$ cat config.mk
export PLATFORM = asap7
export DESIGN_NAME = data_mem_loader
export DESIGN_NICKNAME = d
export VERILOG_FILES = /design/src/rtl/tlul_pkg.sv /design/src/rtl/data_mem_loader_pkg.sv /design/src/rtl/data_mem_loader_word_packer.sv /design/src/rtl/data_mem_loader.sv
export SDC_FILE = /design/constraint.sdc
export NUM_CORES = 1
export LEC_CHECK = 0
export BUFFER_PORTS_ARGS = -buffer_cell BUFx2_ASAP7_75t_R
export CORE_UTILIZATION = 30
export CORNER = WC
export CTS_CLUSTER_DIAMETER = 30
export CTS_CLUSTER_SIZE = 25
export DETAILED_ROUTE_END_ITERATION = 12
export GPL_ROUTABILITY_DRIVEN = 1
export PLACE_DENSITY = 0.53
export SLEW_MARGIN = 20
export SYNTH_ARGS = -nofsm -noshare
export SYNTH_HDL_FRONTEND = slang
export SYNTH_SLANG_ARGS = --single-unit
$ cat constraint.sdc
# times in ps, capacitances in fF
create_clock -name clk_i -period 2750 [get_ports clk_i]
set_input_delay 825 -clock clk_i [delete_from_list [all_inputs] [get_ports clk_i]]
set_output_delay 825 -clock clk_i [all_outputs]
set_load 10 [all_outputs]
$ cat src/rtl/tlul_pkg.sv
// Minimal TL-UL type definitions shared by hosts and devices on the data-memory bus.
package tlul_pkg;

  typedef enum logic [2:0] {
    PutFullData    = 3'h0,
    PutPartialData = 3'h1,
    Get            = 3'h4
  } tl_a_op_e;

  typedef enum logic [2:0] {
    AccessAck     = 3'h0,
    AccessAckData = 3'h1
  } tl_d_op_e;

  typedef struct packed {
    logic        a_valid;
    tl_a_op_e    a_opcode;
    logic [2:0]  a_param;
    logic [1:0]  a_size;
    logic [7:0]  a_source;
    logic [31:0] a_address;
    logic [3:0]  a_mask;
    logic [31:0] a_data;
    logic        d_ready;
  } tl_h2d_t;

  typedef struct packed {
    logic        d_valid;
    tl_d_op_e    d_opcode;
    logic [2:0]  d_param;
    logic [1:0]  d_size;
    logic [7:0]  d_source;
    logic        d_sink;
    logic [31:0] d_data;
    logic        d_error;
    logic        a_ready;
  } tl_d2h_t;

endpackage

$ cat src/rtl/data_mem_loader_pkg.sv
// Shared constants and FSM encoding for the byte-stream to TL-UL data memory loader.
package data_mem_loader_pkg;

  typedef enum logic [2:0] {
    StIdle,
    StCollect,
    StReq,
    StResp,
    StDone
  } loader_state_e;

  localparam tlul_pkg::tl_a_op_e LoaderOpcode = tlul_pkg::PutFullData;
  localparam logic [1:0]         LoaderSize   = 2'd2;
  localparam logic [3:0]         LoaderMask   = 4'hF;

  localparam int unsigned BytesPerWord = 4;
  localparam int unsigned ByteCntW     = $clog2(BytesPerWord);

endpackage

$ cat src/rtl/data_mem_loader_word_packer.sv
// Packs an 8-bit byte stream little-endian into 32-bit words; word_valid_o marks the final byte.
module word_packer
  import data_mem_loader_pkg::*;
(
  input  logic        clk_i,
  input  logic        rst_i,
  input  logic        clear_i,
  input  logic        en_i,
  input  logic        byte_valid_i,
  input  logic [7:0]  byte_data_i,
  output logic        byte_ready_o,
  output logic [31:0] word_o,
  output logic        word_valid_o
);

  logic [ByteCntW-1:0] cnt_q;
  logic [31:0]         word_q;
  logic                take;

  assign byte_ready_o = en_i;
  assign take         = en_i & byte_valid_i;
  assign word_valid_o = take && (cnt_q == ByteCntW'(BytesPerWord - 1));
  assign word_o       = word_q;

  always_ff @(posedge clk_i) begin
    if (rst_i || clear_i) begin
      cnt_q <= '0;
    end else if (take) begin
      cnt_q <= cnt_q + 1'b1;
    end
  end

  // Word lanes hold their value while the FSM presents the word on the bus.
  always_ff @(posedge clk_i) begin
    if (take) begin
      word_q[{cnt_q, 3'b000} +: 8] <= byte_data_i;
    end
  end

endmodule

$ cat src/rtl/data_mem_loader.sv
// Streams bytes into 32-bit words and writes each word to data memory with a TL-UL PutFullData.
module data_mem_loader
  import tlul_pkg::*;
  import data_mem_loader_pkg::*;
#(
  parameter logic [7:0]  SourceId    = 8'd0,
  parameter int unsigned RespTimeout = 1024
) (
  input  logic        clk_i,
  input  logic        rst_i,
  input  logic        start_i,
  input  logic [31:0] base_addr_i,
  input  logic [11:0] word_count_i,
  input  logic        byte_valid_i,
  input  logic [7:0]  byte_data_i,
  output logic        byte_ready_o,
  output tl_h2d_t     tl_o,
  input  tl_d2h_t     tl_i,
  output logic        busy_o,
  output logic        done_o,
  output logic        err_o
);

  localparam int unsigned    TmoW    = $clog2(RespTimeout + 1);
  localparam logic [TmoW-1:0] TmoLast = TmoW'(RespTimeout - 1);

  loader_state_e   state_q, state_d;
  logic [29:0]     base_word_q;
  logic [11:0]     count_q;
  logic [11:0]     idx_q;
  logic [TmoW-1:0] tmo_q;
  logic            err_q;

  logic            start_acc;
  logic            idx_inc;
  logic            err_set;
  logic            last_word;
  logic            word_valid;
  logic [31:0]     word;
  logic            unused_tl;

  assign last_word = (idx_q == count_q - 12'd1);

  word_packer u_packer (
    .clk_i        (clk_i),
    .rst_i        (rst_i),
    .clear_i      (start_acc),
    .en_i         (state_q == StCollect),
    .byte_valid_i (byte_valid_i),
    .byte_data_i  (byte_data_i),
    .byte_ready_o (byte_ready_o),
    .word_o       (word),
    .word_valid_o (word_valid)
  );

  always_comb begin
    state_d   = state_q;
    start_acc = 1'b0;
    idx_inc   = 1'b0;
    err_set   = 1'b0;
    unique case (state_q)
      StIdle: begin
        if (start_i) begin
          start_acc = 1'b1;
          state_d   = (word_count_i == 12'd0) ? StDone : StCollect;
        end
      end
      StCollect: begin
        if (word_valid) state_d = StReq;
      end
      StReq: begin
        if (tl_i.a_ready) state_d = StResp;
      end
      StResp: begin
        if (tl_i.d_valid) begin
          if (tl_i.d_error) begin
            err_set = 1'b1;
            state_d = StDone;
          end else if (last_word) begin
            state_d = StDone;
          end else begin
            idx_inc = 1'b1;
            state_d = StCollect;
          end
        end else if (tmo_q == TmoLast) begin
          err_set = 1'b1;
          state_d = StDone;
        end
      end
      StDone:  state_d = StIdle;
      default: state_d = StIdle;
    endcase
  end

  always_ff @(posedge clk_i) begin
    if (rst_i) begin
      state_q <= StIdle;
      idx_q   <= '0;
      tmo_q   <= '0;
      err_q   <= 1'b0;
    end else begin
      state_q <= state_d;
      if (start_acc) begin
        idx_q <= '0;
        err_q <= 1'b0;
      end else begin
        if (idx_inc) idx_q <= idx_q + 12'd1;
        if (err_set) err_q <= 1'b1;
      end
      // Counter restarts on every entry into RESP and counts cycles spent waiting.
      tmo_q <= (state_q == StResp && state_d == StResp) ? tmo_q + 1'b1 : '0;
    end
  end

  always_ff @(posedge clk_i) begin
    if (start_acc) begin
      base_word_q <= base_addr_i[31:2];
      count_q     <= word_count_i;
    end
  end

  // Word-granular addition keeps the byte address wrapping modulo 2^32.
  always_comb begin
    tl_o           = '0;
    tl_o.a_valid   = (state_q == StReq);
    tl_o.a_opcode  = LoaderOpcode;
    tl_o.a_size    = LoaderSize;
    tl_o.a_mask    = LoaderMask;
    tl_o.a_source  = SourceId;
    tl_o.a_address = {base_word_q + 30'(idx_q), 2'b00};
    tl_o.a_data    = word;
    tl_o.d_ready   = (state_q == StResp);
  end

  assign busy_o = (state_q != StIdle);
  assign done_o = (state_q == StDone);
  assign err_o  = err_q;

  assign unused_tl = ^{tl_i.d_opcode, tl_i.d_param, tl_i.d_size, tl_i.d_source,
                       tl_i.d_sink, tl_i.d_data, base_addr_i[1:0]};

endmodule

==> results of run 1 <==
==> cells in the mapped netlist (all sizes together) <==
master | count | area share
DFFHQN | 103 | 0.37
BUF | 68 | 0.063
AO21 | 66 | 0.072
INV | 55 | 0.030
NOR2 | 49 | 0.053
OA21 | 37 | 0.047
NAND2 | 33 | 0.036
XOR2 | 32 | 0.064
AND3 | 29 | 0.032
OR2 | 21 | 0.023
OR3 | 20 | 0.022
OAI21 | 19 | 0.028
XNOR2 | 18 | 0.036
AND2 | 16 | 0.017
OA211 | 12 | 0.017
OR4 | 11 | 0.014
MAJ | 9 | 0.015
OR5 | 6 | 0.0087
AOI21 | 5 | 0.0073
AND4 | 4 | 0.0051
OA31 | 3 | 0.0082
AO211 | 2 | 0.0058
AO221 | 2 | 0.0036
AOI211 | 2 | 0.0044
AND5 | 1 | 0.0015
AO31 | 1 | 0.0029
AO32 | 1 | 0.0015
AOI22 | 1 | 0.0018
FA | 1 | 0.0025
NOR3 | 1 | 0.0020
TIEHI | 1 | 0.00055
TIELO | 1 | 0.00055
==> report_power, final <==
| part | switching [W] | internal (W) |
|---|---|---|
| Combinational | 0.0000209 | 0.0000127 |
| Sequential | 0.00000390 | 0.0000404 |
| Clock | 0.0000147 | 0.00000677 |
==> state kept, by name, summed over array words and instances, names as in the netlist <==
name             count
tmo_q               11
base_word_q         30
err_o                1
u_packer.word_o     32
idx_q               12
state_q              3
count_q             12
u_packer.cnt_q       2
==> metrics by stage <==
step	power (W)	setup WS [ps]	instance area (sq um)	instances
4_1_cts	0.000101	1041	91.5	845
3_3_place_gp	0.0000806	1165	88.7	827
6_report	0.000100	1054	91.9	847
3_5_place_dp	0.0000806	1166	88.9	829
5_1_grt	0.000104	1016	91.9	847
2_1_floorplan	0.0000750	1247	81.1	650
==> routing by layer <==
metal / share of wire / vias up
M1: - / 2216
M2: 0.44 / 2710
M3: 0.45 / 207
M4: 0.052 / 98
M5: 0.058 / 0
M6: 0 / 0
M7: 0 / -
==> worst paths after layout <==
path / slack, ps / start / endpoint / depth (start not counted)
hold / removal: 80 / u_packer.word_o[14] / u_packer.word_o[14] / 1
setup / recovery: 1054 / idx_q[1] / tl_o[68] / 11
setup reg to reg: 2134 / idx_q[8] / idx_q[0] / 8
hold reg to reg: 80 / u_packer.word_o[14] / u_packer.word_o[14] / 1
==> final cells by class <==
cell class | instances | area (sq um)
Timing Repair Buffer | 129 | 9.80
Sequential cell | 103 | 30.0
Multi-Input combinational cell | 402 | 42.6
Fill cell | 1302 | 172
Clock inverter | 7 | 1.68
Inverter | 55 | 2.41
Clock buffer | 9 | 0.919
Tie cell | 22 | 0.962
Tap cell | 120 | 3.50
==> cell families after synthesis <==
logic type               after synthesis  share of synthesized area
flip-flops                           103                      0.374
AND/OR/NAND/NOR                      191                      0.214
buffers and inverters                123                     0.0934
other                                  2                    0.00109
AO/OA/AOI/OAI                        151                      0.200
adder cells (fa/ha/maj)               10                     0.0173
XOR/XNOR                              50                     0.0999
==> worst reg2reg max path, delay by kind of cell (launching register included) <==
kind	cells	stage delay, ps
AOI/OAI and AO/OA	1	39
xor gates and xnor gates	3	201
and+or+nand+nor	4	220
DFF	1	137
==> flow_summary.ini, run 1 <==
[run_status]
outcome = finished clean

[finish]
syn_to_final_growth_pct = 14.6
antenna_cells = 0
final_cell_mix = BUFx2, DFFHQNx1, AO21x1
final_core_util = 0.348
drive_gt1_frac = 0.407
layout_commonest_cell = BUFx2
fin_nets = 831

[logic_synthesis]
syn_area_sq_um = 80.2
synth-seq-cells = 103
ys_seq_area_frac = 0.374
avgSynthCellArea_sq_um = 0.127
synth_cell_types = 34
yosys_warnings = 1
synthCells = 630

[timing]
clock.fmax_mhz = 589
rsz0062_at_grt = no
worst_slew_pin_slew_ps = 231
period_needed_ps = 1696
hold-worst-slack_ps = 79.7
hold_violations = 0
relSlewSlack = 0.279
final_max_slew_viol_count = 0
period_share = 0.617
finClkSkew_ps = 11.3
setup_viol = 0
tns_ps = 0

[critical_path]
critPathKind = register to primary output
cpMaxStageDelayCell = DFFHQNx1
path_max_fanout = 9
crit_path_frequent_cell = OR4x1
cp.required_ps = 1925
path_buf_inv = 2
max_stage_delay_ps = 133
crit_path_start_kind = register
cp-end-kind = primary output
worst_path_dominant_cell_family = simple AND/OR/NAND/NOR gates
critical_path.cell_chain = INVx1, FAx1, MAJx2, MAJx2, OA211x2, OR4x1, AO211x2, OR4x1, OR4x1, XOR2x2, BUFx2
critPathArrivalTime_ps = 871

[clock_tree]
cts_setup_buffers = 0
cts_resized = 0
ctsHoldBuffers = 0
clkLatencyLatePin_ps = 103
root_buffer = BUFx4
clockBufferDepth = 2
cts_tree = built
cts_sinks = 103
path_clk_slew_ps = 63
cts_buffers = 9
htreeDepth = 3

[floorplanning]
start_util = 0.304
dieHeight_um = 18.4
ios = 198
coreArea_sq_um = 264
dieArea_sq_um = 337
rows = 60
die_x_um = 18.4

[placement]
place.gp.congestion = 0.517
place_hpwl_um = 1150
portBuffers = 124

[grt]
use_m4 = 0.0157
globalRoute.totalOverflow = 0
grt_start_max_net_pins = 55
grt_pass1_vias = 5016
busiest_layer = M2
use_m2 = 0.124
grt_usage = 0.0541
grt_pass1_wl_um = 2380
grt_use_m3 = 0.0998

[pwr]
ir_drop_mv = 0.249
leakage_nw = 1090
p_per_area_mw_per_mm2 = 1090

[routing]
drc = 0
wl_m4_um = 78
wl_m3_um = 684
ant_nets = 0
routed_via_density = 6.18
wl_um = 1510
m2_length_um = 661
dr.pass1.iters = 2
drt_iter0_markers = 125
vias = 5231
wl_per_cell_um = 1.79

[flow_run]
maxCapViolCount = 0

[min_path]
hp-class = register to register
No activity file was read; power rests on OpenSTA's default activity.
==> inputs of run 2 (changes only) <==
==> constraint.sdc (replaced) <==
# times in ps, capacitances in fF
create_clock -name clk_i -period 1730 [get_ports clk_i]
set_input_delay 519 -clock clk_i [delete_from_list [all_inputs] [get_ports clk_i]]
set_output_delay 519 -clock clk_i [all_outputs]
set_load 10 [all_outputs]
==> run 2 against run 1 <==
Effect of this change:
- sequential power grew 58%
- first-iteration DRC count rose by 27%
- non-clock buffer count shrank 2
- combinational power rose by 57%
- critical endpoint unchanged
- largest cell class unchanged
==> flow_summary.ini, run 2 (synthesized netlist as in run 1, its figures left out) <==
[pwr]
leakage_nw = 1080
power_w = 0.000162
ir_drop_mv = 0.482
p_per_area_mw_per_mm2 = 1760

[critical_path]
path_max_fanout = 9
crit_path_start_kind = register
crit_path_frequent_cell = OR4x1
cp.required_ps = 1211
critPathKind = register to primary output
critical_path.cell_chain = INVx1, FAx1, MAJx2, MAJx2, OA211x2, OR4x1, AO211x2, OR4x1, OR4x1, XOR2x2, BUFx2
max_stage_delay_ps = 133
cpMaxStageDelayCell = DFFHQNx1
critPathArrivalTime_ps = 870
cp-end-kind = primary output

[clock_tree]
root_buffer = BUFx4
clockBufferDepth = 2
ctsHoldBuffers = 0
path_clk_slew_ps = 56
htreeDepth = 3
cts_buffers = 9
clkLatencyLatePin_ps = 101
cts_setup_buffers = 0
cts_tree = built
cts_sinks = 103
cts_resized = 0

[timing]
clock.fmax_mhz = 720
period_needed_ps = 1389
final_max_slew_viol_count = 0
period_share = 0.803
relSlewSlack = 0.258
setup_viol = 0
rsz0062_at_grt = no
tns_ps = 0
finClkSkew_ps = 8.65
setup_slack_ps = 341
hold-worst-slack_ps = 80.0
worst_slew_pin_slew_ps = 237
hold_violations = 0

[finish]
layout_commonest_cell = BUFx2
syn_to_final_growth_pct = 14.4
final_cell_mix = BUFx2, DFFHQNx1, AO21x1
fin_nets = 829
antenna_cells = 0
largest_reg_flops = 32
drive_gt1_frac = 0.406

[placement]
pre_cts_slack_ps = 450
place_hpwl_um = 1160
portBuffers = 124
place.gp.congestion = 0.518

[grt]
use_m2 = 0.124
grt_pass1_wl_um = 2400
grt_usage = 0.0542
globalRoute.totalOverflow = 0
grt_use_m3 = 0.100
use_m4 = 0.0213
grt_start_max_net_pins = 55
busiest_layer = M2
grt_pass1_vias = 5086

[routing]
drc = 0
dr.pass1.iters = 2
vias = 5314
wl_per_cell_um = 1.79
drt_iter0_markers = 159
wl_um = 1510
ant_nets = 0
routed_via_density = 6.29

[floorplanning]
die_x_um = 18.4
ios = 198
rows = 60
dieHeight_um = 18.4
dieArea_sq_um = 337
coreArea_sq_um = 264
start_util = 0.304

[min_path]
hp-class = register to register

[run_status]
outcome = finished clean

[flow_run]
maxCapViolCount = 0
[run 2: cell types whose count changed in the layout (fill, tap and decap cells not counted)]
cell          change
BUFx10            -2
CKINVDCx10        -2
INVx6             -1
BUFx24            +1
CKINVDCx8         +1
CKINVDCx5p33      +1
[run 2: worst max-delay path: cells and delay by family, from the launching register on]
family / cells / cell delay (ps)
buf+inv: 2 / 100
compound gates: 2 / 109
simple gates: 3 / 221
flops: 1 / 133
fa+ha+maj: 3 / 152
xor+xnor: 1 / 52
[run 2: worst paths after layout]
path                            cells after the start           startpoint  slack (ps)                  end
worst min-delay path                                1  u_packer.word_o[14]          80  u_packer.word_o[14]
worst min register to register                      1  u_packer.word_o[14]          80  u_packer.word_o[14]
worst max register to register                      8             idx_q[8]        1109             idx_q[0]
worst max-delay path                               11             idx_q[1]         341             tl_o[68]
[run 2: layout make-up]
type | instances | area [sq um]
multi-input cells | 402 | 42.6
clock buffers | 10 | 1.36
clock inverters | 6 | 1.50
tie cells | 22 | 0.962
flip-flops and latches | 103 | 30.0
repair buffers | 127 | 9.39
well taps | 120 | 3.50
fillers | 1334 | 172
inverters | 55 | 2.41
[run 2: metrics by stage]
step,std cells,utilization,instance area (sq um)
floorplan,650,-,81.1
global route,845,0.347,91.8
detailed placement,829,0.337,88.9
CTS,845,0.347,91.8
finish,845,0.347,91.8
global placement,827,0.336,88.7
[run 2: power by group]
group          leakage [nW]  switching (W)  total (W)  internal, W
registers               301     0.00000622  0.0000708    0.0000643
clock network          39.0      0.0000225  0.0000370    0.0000145
logic                   744      0.0000332  0.0000539    0.0000200
total                  1080      0.0000619   0.000162    0.0000988
[run 2: per-layer routing]
| layer | vias to the layer above | wire (um) |
|---|---|---|
| M6 | 0 | 0 |
| M2 | 2785 | 661 |
| M1 | 2212 | - |
| M3 | 225 | 674 |
| M4 | 92 | 99 |
| M5 | 0 | 79 |
| M7 | - | 0 |
